**config.mk**
```make
export PLATFORM = asap7
export DESIGN_NAME = core_if
export DESIGN_NICKNAME = d
export VERILOG_FILES = /design/src/rtl/core_if.sv
export SDC_FILE = /design/constraint.sdc
export NUM_CORES = 1
export LEC_CHECK = 0
export BUFFER_PORTS_ARGS = -buffer_cell BUFx4_ASAP7_75t_R
export CAP_MARGIN = 20
export CORE_UTILIZATION = 61
export CORNER = TC
export CTS_CLUSTER_DIAMETER = 10
export DETAILED_ROUTE_END_ITERATION = 10
export PLACE_DENSITY_LB_ADDON = 0.25
export SYNTH_ARGS = -nofsm -noshare
export SYNTH_HDL_FRONTEND = slang
export SYNTH_SLANG_ARGS = --single-unit
```
**constraint.sdc**
```tcl
# times in ps, capacitances in fF
create_clock -name clk -period 500 [get_ports clk]
set_input_delay 100 -clock clk [delete_from_list [all_inputs] [get_ports clk]]
set_output_delay 100 -clock clk [all_outputs]
set_load 1 [all_outputs]
```
**src/rtl/core_if.sv**
```systemverilog
// Instruction fetch front end: one outstanding memory request at a time, results
// buffered in a 2-entry in-order FIFO toward decode, with redirect from execute.
`timescale 1ns/1ps
module core_if #(
  parameter logic [31:0] RESET_PC = 32'h0000_0000
) (
  input  logic        clk,
  input  logic        rst,
  input  logic        jump_en_in,
  input  logic [31:0] jump_addr_in,
  output logic        mem_req_out,
  output logic [31:0] mem_addr_out,
  input  logic        mem_gnt_in,
  input  logic        mem_rvalid_in,
  input  logic [31:0] mem_rdata_in,
  output logic        inst_valid_out,
  input  logic        inst_ready_in,
  output logic [31:0] inst_out,
  output logic [31:0] inst_addr_out
);

  typedef enum logic [1:0] {IDLE, REQ, WAIT} state_t;

  typedef struct packed {
    logic [31:0] addr;
    logic [31:0] data;
  } fetch_ent_t;

  state_t           state_q, state_d;
  logic [31:0]      fetch_pc_q, fetch_pc_d;
  logic [31:0]      req_pc_q, req_pc_d;
  logic             discard_q, discard_d;
  fetch_ent_t [1:0] fifo_q;
  logic             rd_ptr_q, wr_ptr_q;
  logic [1:0]       count_q, count_d;
  logic             push, pop;
  logic [31:0]      jump_pc;
  logic             unused_jump_lsb;

  assign jump_pc         = {jump_addr_in[31:2], 2'b00};
  assign unused_jump_lsb = ^jump_addr_in[1:0];

  assign mem_req_out    = (state_q == REQ);
  assign mem_addr_out   = fetch_pc_q;
  assign inst_valid_out = (count_q != 2'd0) && !jump_en_in;
  assign inst_out       = (count_q != 2'd0) ? fifo_q[rd_ptr_q].data : 32'h0;
  assign inst_addr_out  = (count_q != 2'd0) ? fifo_q[rd_ptr_q].addr : 32'h0;

  // A redirect squashes both the returning word and any pop this cycle.
  assign pop  = inst_valid_out && inst_ready_in;
  assign push = (state_q == WAIT) && mem_rvalid_in && !discard_q && !jump_en_in;

  always_comb begin
    count_d = count_q;
    if (jump_en_in)
      count_d = 2'd0;
    else
      count_d = count_q + {1'b0, push} - {1'b0, pop};
  end

  always_comb begin
    state_d    = state_q;
    fetch_pc_d = fetch_pc_q;
    req_pc_d   = req_pc_q;
    discard_d  = discard_q;
    case (state_q)
      IDLE: begin
        if (jump_en_in || (count_q < 2'd2)) state_d = REQ;
      end
      REQ: begin
        if (mem_gnt_in) begin
          state_d    = WAIT;
          req_pc_d   = fetch_pc_q;
          fetch_pc_d = fetch_pc_q + 32'd4;
          discard_d  = jump_en_in;
        end
      end
      WAIT: begin
        if (mem_rvalid_in) begin
          // Stale or redirected response: drop it and refetch at the new pc.
          if (discard_q || jump_en_in) begin
            state_d   = REQ;
            discard_d = 1'b0;
          end else begin
            state_d = (count_d < 2'd2) ? REQ : IDLE;
          end
        end else if (jump_en_in) begin
          discard_d = 1'b1;
        end
      end
      default: state_d = REQ;
    endcase
    if (jump_en_in) fetch_pc_d = jump_pc;
  end

  always_ff @(posedge clk) begin
    if (rst) begin
      state_q    <= REQ;
      fetch_pc_q <= RESET_PC;
      req_pc_q   <= 32'h0;
      discard_q  <= 1'b0;
      count_q    <= 2'd0;
      rd_ptr_q   <= 1'b0;
      wr_ptr_q   <= 1'b0;
      fifo_q     <= '0;
    end else begin
      state_q    <= state_d;
      fetch_pc_q <= fetch_pc_d;
      req_pc_q   <= req_pc_d;
      discard_q  <= discard_d;
      count_q    <= count_d;
      if (jump_en_in) begin
        rd_ptr_q <= 1'b0;
        wr_ptr_q <= 1'b0;
      end else begin
        if (push) begin
          fifo_q[wr_ptr_q] <= '{addr: req_pc_q, data: mem_rdata_in};
          wr_ptr_q         <= ~wr_ptr_q;
        end
        if (pop) rd_ptr_q <= ~rd_ptr_q;
      end
    end
  end

endmodule

```
==> flow_metrics.env, run 1 <==
export IMPL_routabilityCongestion=0.5305
export IMPL_min_period_over_period=0.9319
export IMPL_worstMarginPinSlew_ps=219.6
export IMPL_cpPeakStageDelay_ps=78
export IMPL_cp_max_fo=42
export IMPL_ys_seq_elements=191
export IMPL_slowest_stage="NAND2x1"
export IMPL_nFillCells=1161
export IMPL_vias=9929
export IMPL_wirelength_m2_um=1009
export IMPL_wl_per_cell_um=2.109
export IMPL_cts_tree="done"
export IMPL_die_x_um=16.92
export IMPL_wl_m4_um=315
export IMPL_clockPowerShare=0.416
export IMPL_cts_buffers=17
export IMPL_remaining_drc_errors=0
export IMPL_avgSynthCellArea_um2=0.1279
export IMPL_synth_top_area_frac=0.4104
export IMPL_fmax_mhz=2146
export IMPL_ctsResizeCount=0
export IMPL_drive_gt1_frac=0.4242
export IMPL_path_cells="NAND2x1 -> BUFx6f -> OA211x2 -> BUFx4"
export IMPL_fin_crit_ps=465.9
export IMPL_r2r_setup_slack_ps=135
export IMPL_start_kind="register"
export IMPL_viasPerCell=7.745
export IMPL_die_h_um=16.92
export IMPL_path_clk_slew_ps=19
export IMPL_cts_htree_levels=4
export IMPL_setup_viol=0
export IMPL_power_switching_uw=239.4
export IMPL_ioPinCount=168
export IMPL_fin_nets=1231
export IMPL_cts_sinks=191
export IMPL_holdWs_ps=42.62
export IMPL_syn_area_um2=135.7
export IMPL_cts_root_buf="BUFx4"
export IMPL_postCtsHoldBufs=0
export IMPL_area_delta_synth_final_pct=14.41
export IMPL_dpl_cell_area_um2=148.4
export IMPL_layout_common_cells="OA211x2 (220), DFFHQNx1 (189), BUFx4 (162)"
export IMPL_cp_top_family="simple AND/OR/NAND/NOR gates"
export IMPL_ir_drop_mv=2.512
export IMPL_portBuffers=161
export IMPL_globalRoute_totalOverflow=0
export IMPL_async_flop_share=0
export IMPL_synth_top_cell_by_area="DFFHQNx1"
export IMPL_swShare=0.2460
export IMPL_cp_end_kind="primary output"
export IMPL_pwr_share_seq=0.494
export IMPL_stdcell_area_um2=155.3
export IMPL_drt_iter0_markers=318
export IMPL_skew_ps=9.389
export IMPL_dpl_hpwl_um=1766
export IMPL_p_leak_uw=0.1581
export IMPL_wl_um=2704
export IMPL_placed_cells=1250
export IMPL_rsz0062_at_grt="false"
export IMPL_clk_latency_ps=88
export IMPL_synth_area_top_cells="DFFHQNx1 (41%), OA211x2 (19%), NAND2x1 (10%)"
export IMPL_drt_pre_antenna_iters=6
export IMPL_combPwrFrac=0.090
export IMPL_finish_utilization=0.7171
export IMPL_stdcell_count=1282
export IMPL_initial_utilization=0.6268
export IMPL_multi_input_area_um2=65.39
export IMPL_powerDensity_mw_per_mm2=6266
export IMPL_ys_flop_type="DFFHQNx1"
export IMPL_min_path_type="in -> reg"
export IMPL_drtAntennaViolNets=0
export IMPL_core_area_um2=216.5
export IMPL_drv_slew=0
export IMPL_status="finished clean"
export IMPL_crit_arrival_ps=366
export IMPL_intPower_uw=733.4
export IMPL_ys_seq_area_frac=0.4104
export IMPL_antenna_cells=0
export IMPL_netlist_instances=1061
export IMPL_synth_warnings=1
export IMPL_regArea_um2=55.74
export IMPL_grt_first_pass_wirelength_um=4337
export IMPL_crit_type="reg -> out"
export IMPL_cap_violations=0
export IMPL_path_buf_inv=2
export IMPL_route_m3_wl_um=1308
export IMPL_grt_pass1_vias=9009
export IMPL_fp_row_count=54
export IMPL_critPathRequiredTime_ps=400
export IMPL_fin_setup_tns_ps=0
export IMPL_grt_max_degree=125
export IMPL_mostFrequentLayoutCell="OA211x2"
export IMPL_cts_setup_buffers=0
export IMPL_die_area_um2=286.1
export IMPL_maxSlewHeadroom=0.3139
export IMPL_hold_viol_final=0
export IMPL_synth_cell_types=34
export IMPL_clk_path_buf_depth=2
export IMPL_track_usage=0.1138
==> worst reg2reg max path, stage by stage (launching register included) <==
cell	delay (ps)
DFFHQNx1	71
INVx2	27
OR5x1	56
OR2x2	29
BUFx10	37
NAND2x1	99
OA211x2	33
==> cell usage after synthesis (7+ instances only) <==
cell type and instances:
BUFx2 77, DFFHQNx1 191, AO21x1 12, AOI21x1 8
AND2x2 22, OR4x1 9, XNOR2x2 12, BUFx12f 7
OA21x2 15, NOR2x1 18, BUFx3 11, INVx1 133
NAND2x1 161, OA211x2 220, AND3x1 14, AO32x1 7
OR2x2 11, OR3x1 91
==> flip-flops by register name (all words and copies together), names as in the netlist <==
register	cells
discard_q	1
mem_addr_out	30
rd_ptr_q	1
state_q	2
fifo_q	124
wr_ptr_q	1
count_q	2
req_pc_q	30
==> through the flow <==
step	total power (uW)	worst slack, ps
finish	972.9	34.06
global route	991.7	19.86
CTS	974.4	38.17
detailed placement	584.0	119.7
global placement	583.1	121.9
floorplan	556.1	192.2
==> power groups by stage <==
stage                     Clock, uW  Sequential [uW]  Combinational, uW
after floorplan                   0              495               61.2
after global placement            0              497               86.1
after detailed placement          0              497               87.0
after CTS                       406              481               87.5
after global routing            419              480               92.2
final                           405              480               87.7
==> routing by layer <==
metal / global-route usage / part of all wire / vias up
M1: - / - / 3853
M2: 0.2745 / 0.37 / 5342
M3: 0.2211 / 0.48 / 647
M4: 0.03491 / 0.12 / 87
M5: 0.02572 / 0.026 / 0
M6: 0 / 0 / 0
M7: 0 / 0 / -
==> final timing paths <==
kind,depth (start not counted),to,from
setup reg to reg,6,fifo_q[51],state_q[0]
hold / removal,3,mem_addr_out[3],jump_addr_in[3]
setup / recovery,4,inst_addr_out[20],count_q[1]
hold reg to reg,2,fifo_q[34],req_pc_q[2]
==> final cells by class <==
type | count | area share
timing repair buffer | 175 | 0.1160
tie | 4 | 0.001127
clock inverter | 10 | 0.01315
clock buffer | 22 | 0.03127
sequential | 191 | 0.3590
tap | 108 | 0.02028
multi-input combinational | 638 | 0.4212
inverter | 134 | 0.03803
==> kinds of logic (layout without fill, tap and decap cells) <==
kind of cell           count (synthesis)  in the layout  share of synthesized area
other                                  1              4                  0.0003223
XOR/XNOR                              14             14                    0.01676
buffers and inverters                231            341                     0.1074
flip-flops                           191            191                     0.4104
AND/OR/NAND/NOR                      350            350                     0.2317
AO/OA/AOI/OAI                        274            274                     0.2333
No activity file was read; power rests on OpenSTA's default activity.
==> run 2: changes to the inputs <==
--- a/config.mk
+++ b/config.mk
@@ -12,6 +12,8 @@
 export CTS_CLUSTER_DIAMETER = 10
 export DETAILED_ROUTE_END_ITERATION = 10
 export PLACE_DENSITY_LB_ADDON = 0.25
+export REMOVE_ABC_BUFFERS = 1
+export SKIP_CTS_REPAIR_TIMING = 1
 export SYNTH_ARGS = -nofsm -noshare
 export SYNTH_HDL_FRONTEND = slang
 export SYNTH_SLANG_ARGS = --single-unit
==> constraint.sdc (replaced) <==
# times in ps, capacitances in fF
create_clock -name clk -period 590 [get_ports clk]
set_input_delay 118 -clock clk [delete_from_list [all_inputs] [get_ports clk]]
set_output_delay 118 -clock clk [all_outputs]
set_load 1 [all_outputs]
==> run 2 against run 1 <==
Effect of this change:
- power decreased by 16%
- critical endpoint is now inst_out[30]
- critical path depth unchanged
- critical path type unchanged
- cell count shrank 0.16%
==> flow_metrics.env, run 2 (synthesized netlist as in run 1, its figures left out) <==
export IMPL_slowest_stage="DFFHQNx3"
export IMPL_min_path_type="in -> reg"
export IMPL_worstMarginPinSlew_ps=219.3
export IMPL_layout_common_cells="OA211x2 (220), DFFHQNx1 (189), BUFx4 (162)"
export IMPL_remaining_drc_errors=0
export IMPL_cpPeakStageDelay_ps=115
export IMPL_mostFrequentLayoutCell="OA211x2"
export IMPL_drv_slew=0
export IMPL_regArea_um2=55.74
export IMPL_stdcell_count=1280
export IMPL_clk_path_buf_depth=2
export IMPL_fin_crit_ps=480.3
export IMPL_cap_violations=0
export IMPL_largest_register_ffs=124
export IMPL_path_cells="BUFx6f -> NAND2x1 -> OA211x2 -> BUFx4"
export IMPL_cts_buffers=17
export IMPL_nFillCells=1143
export IMPL_fmax_mhz=2082
export IMPL_die_x_um=16.92
export IMPL_core_area_um2=216.5
export IMPL_dpl_cell_area_um2=148.5
export IMPL_maxSlewHeadroom=0.3148
export IMPL_wl_per_cell_um=2.141
export IMPL_p_total_uw=814.3
export IMPL_area_delta_synth_final_pct=13.81
export IMPL_status="finished clean"
export IMPL_grt_first_pass_wirelength_um=4317
export IMPL_cts_sinks=191
export IMPL_dpl_hpwl_um=1795
export IMPL_cts_tree="done"
export IMPL_hold_viol_final=0
export IMPL_viasPerCell=7.761
export IMPL_die_area_um2=286.1
export IMPL_grt_pass1_vias=9050
export IMPL_antenna_cells=0
export IMPL_p_leak_uw=0.1583
export IMPL_drtAntennaViolNets=0
export IMPL_powerDensity_mw_per_mm2=5272
export IMPL_rsz0062_at_grt="false"
export IMPL_wl_um=2740
export IMPL_cts_root_buf="BUFx4"
export IMPL_drive_gt1_frac=0.4232
export IMPL_min_period_over_period=0.8140
export IMPL_ioPinCount=168
export IMPL_fin_nets=1231
export IMPL_portBuffers=161
export IMPL_track_usage=0.1150
export IMPL_vias=9934
export IMPL_cp_max_fo=42
export IMPL_holdPathStages=3
export IMPL_drt_iter0_markers=306
export IMPL_multi_input_area_um2=65.39
export IMPL_path_clk_slew_ps=19
export IMPL_start_kind="register"
export IMPL_globalRoute_totalOverflow=0
export IMPL_rr_worst_depth=6
export IMPL_grt_max_degree=88
export IMPL_placed_cells=1250
export IMPL_cts_htree_levels=4
export IMPL_r2r_setup_slack_ps=206
export IMPL_initial_utilization=0.6268
export IMPL_fp_row_count=54
export IMPL_crit_arrival_ps=362
export IMPL_clk_latency_ps=86
export IMPL_critPathRequiredTime_ps=472
export IMPL_drt_pre_antenna_iters=4
export IMPL_skew_ps=6.262
export IMPL_top_register="fifo_q"
export IMPL_setup_viol=0
export IMPL_cp_end_kind="primary output"
export IMPL_crit_type="reg -> out"
export IMPL_ir_drop_mv=2.515
export IMPL_stdcell_area_um2=154.4
export IMPL_routabilityCongestion=0.5349
export IMPL_die_h_um=16.92
export IMPL_finish_utilization=0.7133
-- run 2: worst paths after layout --
check	start	to
worst max-delay path	rd_ptr_q	inst_out[30]
worst min register to register	req_pc_q[20]	fifo_q[52]
worst max register to register	state_q[0]	fifo_q[19]
worst min-delay path	jump_addr_in[29]	mem_addr_out[29]
-- run 2: metal layers --
layer,global-route usage,share of wire,vias up,wire length [um]
M1,-,-,3851,-
M2,0.2641,0.37,5349,1001
M3,0.2337,0.50,634,1360
M4,0.03532,0.11,100,300
M5,0.02658,0.028,0,78
M6,0,0,0,0
M7,0,0,-,0
-- run 2: per-stage QoR --
stage,setup slack (ps),hold WS [ps],TNS (ps)
6_report,109.7,61.11,0
5_1_grt,95.56,57.60,0
4_1_cts,113.2,59.68,0
3_5_place_dp,120.4,75.34,0
3_3_place_gp,125.3,74.95,0
2_1_floorplan,-49.66,73.93,-7257
-- run 2: final cells by class --
cell class | count | area share
Multi-Input combinational cell | 638 | 0.4234
Sequential cell | 191 | 0.3609
Timing Repair Buffer | 175 | 0.1173
Inverter | 134 | 0.03823
Clock buffer | 22 | 0.03238
Tap cell | 108 | 0.02039
Clock inverter | 8 | 0.006231
Tie cell | 4 | 0.001133
-- run 2: worst max-delay path: cells and delay by family, from the launching register on --
| family | cells | cell delay [ps] |
|---|---|---|
| flops | 1 | 115 |
| buf+inv | 2 | 84 |
| compound gates | 1 | 40 |
| simple gates | 1 | 13 |
-- run 2: where the power goes --
part | switching [uW] | internal (uW) | leakage [uW]
combinational | 35.2 | 39.1 | 0.107
clock | 146 | 187 | 0.00853
sequential | 10.2 | 397 | 0.0424
total | 191 | 623 | 0.158
==> run 3: changes to the inputs <==
--- a/config.mk
+++ b/config.mk
@@ -7,7 +7,7 @@
 export LEC_CHECK = 0
 export BUFFER_PORTS_ARGS = -buffer_cell BUFx4_ASAP7_75t_R
 export CAP_MARGIN = 20
-export CORE_UTILIZATION = 61
+export CORE_UTILIZATION = 52
 export CORNER = TC
 export CTS_CLUSTER_DIAMETER = 10
 export DETAILED_ROUTE_END_ITERATION = 10
==> constraint.sdc (replaced) <==
# times in ps, capacitances in fF
create_clock -name clk -period 420 [get_ports clk]
set_input_delay 84 -clock clk [delete_from_list [all_inputs] [get_ports clk]]
set_output_delay 84 -clock clk [all_outputs]
set_load 1 [all_outputs]
==> run 3 against run 2 <==
Effect of this change:
- first-iteration DRC count increased by 0.33%
- sequential share of layout area decreased by 0.32 points
- critical path depth stayed put
- clock power up 39%
- setup slack got worse by 100 ps
- critical path type unchanged
==> flow_metrics.env, run 3 (synthesized netlist as in run 1, its figures left out) <==
export IMPL_start_kind="register"
export IMPL_portBuffers=161
export IMPL_ir_drop_mv=3.068
export IMPL_worstMarginPinSlew_ps=180.5
export IMPL_combPwrFrac=0.093
export IMPL_dpl_cell_area_um2=149.6
export IMPL_track_usage=0.1019
export IMPL_clk_latency_ps=87
export IMPL_drt_iter0_markers=307
export IMPL_core_area_um2=256.3
export IMPL_maxSlewHeadroom=0.4360
export IMPL_wl_per_cell_um=2.164
export IMPL_pwr_share_seq=0.502
export IMPL_cts_sinks=191
export IMPL_largest_register_ffs=124
export IMPL_path_cells="BUFx10 -> NAND2x1 -> OA211x2 -> BUFx4"
export IMPL_path_clk_slew_ps=19
export IMPL_setup_viol=0
export IMPL_critPathRequiredTime_ps=336
export IMPL_remaining_drc_errors=0
export IMPL_rsz0062_at_grt="false"
export IMPL_stdcell_area_um2=155.9
export IMPL_clockPowerShare=0.405
export IMPL_clk_path_buf_depth=2
export IMPL_cp_end_kind="primary output"
export IMPL_top_register="fifo_q"
export IMPL_die_area_um2=329.6
export IMPL_initial_utilization=0.5294
export IMPL_status="finished clean"
export IMPL_fmax_mhz=2412
export IMPL_cts_root_buf="BUFx4"
export IMPL_fin_nets=1241
export IMPL_cp_top_family="flip-flops"
export IMPL_grt_max_degree=74
export IMPL_drive_gt1_frac=0.4307
export IMPL_finish_utilization=0.6081
export IMPL_grt_first_pass_wirelength_um=4332
export IMPL_cts_htree_levels=4
export IMPL_cp_max_fo=64
export IMPL_mostFrequentLayoutCell="OA211x2"
export IMPL_wl_um=2818
export IMPL_skew_ps=6.851
export IMPL_min_path_type="in -> reg"
export IMPL_slowest_stage="DFFHQNx3"
export IMPL_power_switching_uw=269.1
export IMPL_drv_slew=0
export IMPL_swShare=0.2360
export IMPL_grt_pass1_vias=8844
export IMPL_ioPinCount=168
export IMPL_path_buf_inv=2
export IMPL_dpl_hpwl_um=1837
export IMPL_routabilityCongestion=0.5362
export IMPL_die_h_um=18.15
export IMPL_drt_pre_antenna_iters=4
export IMPL_cap_violations=0
export IMPL_area_delta_synth_final_pct=14.87
export IMPL_globalRoute_totalOverflow=0
export IMPL_cpPeakStageDelay_ps=86
export IMPL_antenna_cells=0
export IMPL_fp_row_count=59
export IMPL_cts_buffers=17
export IMPL_powerDensity_mw_per_mm2=7315
export IMPL_crit_arrival_ps=331
export IMPL_intPower_uw=871.0
export IMPL_min_period_over_period=0.9870
export IMPL_viasPerCell=7.556
export IMPL_drtAntennaViolNets=0
export IMPL_vias=9838
export IMPL_fin_setup_tns_ps=0
export IMPL_cts_tree="done"
export IMPL_fin_crit_ps=414.5
export IMPL_die_x_um=18.15
export IMPL_p_total_uw=1140
export IMPL_crit_type="reg -> out"
export IMPL_nFillCells=1441
export IMPL_layout_common_cells="OA211x2 (220), DFFHQNx1 (187), BUFx4 (163)"
export IMPL_r2r_setup_slack_ps=80
export IMPL_hold_viol_final=0
export IMPL_p_leak_uw=0.1596
run 3: layer usage:
| metal | global-route usage | wire length [um] | up-vias |
|---|---|---|---|
| M5 | 0.02295 | 75 | 0 |
| M6 | 0 | 0 | 0 |
| M1 | - | - | 3873 |
| M4 | 0.03204 | 302 | 94 |
| M7 | 0 | 0 | - |
| M3 | 0.1979 | 1351 | 592 |
| M2 | 0.2461 | 1089 | 5279 |
run 3: stage by stage:
step,setup WS (ps),cells,hold slack [ps]
4_1_cts,2.968,1302,27.07
3_5_place_dp,65.34,1270,74.99
6_report,5.461,1302,27.45
2_1_floorplan,-185.7,967,73.93
3_3_place_gp,65.85,1270,75.04
5_1_grt,2.590,1302,24.12
run 3: final timing paths:
path,from,endpoint,depth (start not counted)
worst max-delay path,rd_ptr_q,inst_out[9],4
worst min-delay path,jump_addr_in[29],mem_addr_out[29],3
worst max register to register,state_q[0],fifo_q[36],6
worst min register to register,req_pc_q[21],fifo_q[53],2
run 3: cell type report:
| type | count | area, um^2 | share of cell area |
|---|---|---|---|
| tap | 118 | 3.441 | 0.02207 |
| sequential | 191 | 55.77 | 0.3577 |
| inverter | 134 | 5.905 | 0.03788 |
| timing repair buffer | 185 | 19.07 | 0.1223 |
| tie | 4 | 0.1750 | 0.001122 |
| clock inverter | 8 | 1.166 | 0.007482 |
| multi-input combinational | 638 | 65.39 | 0.4195 |
| clock buffer | 24 | 4.972 | 0.03189 |
run 3: power groups by stage:
stage | clock, uW | sequential [uW] | combinational, uW
after floorplan | 0 | 590 | 65.6
after global placement | 0 | 591 | 106
after detailed placement | 0 | 592 | 106
after CTS | 466 | 573 | 107
after global routing | 481 | 572 | 112
final | 462 | 572 | 106
run 3: worst register-to-register path, delay by kind of cell (launching register included):
family / cells / stage delay, ps
AO/OA/AOI/OAI: 1 / 31
AND/OR/NAND/NOR: 3 / 165
buffers and inverters: 2 / 59
flip-flops: 1 / 70
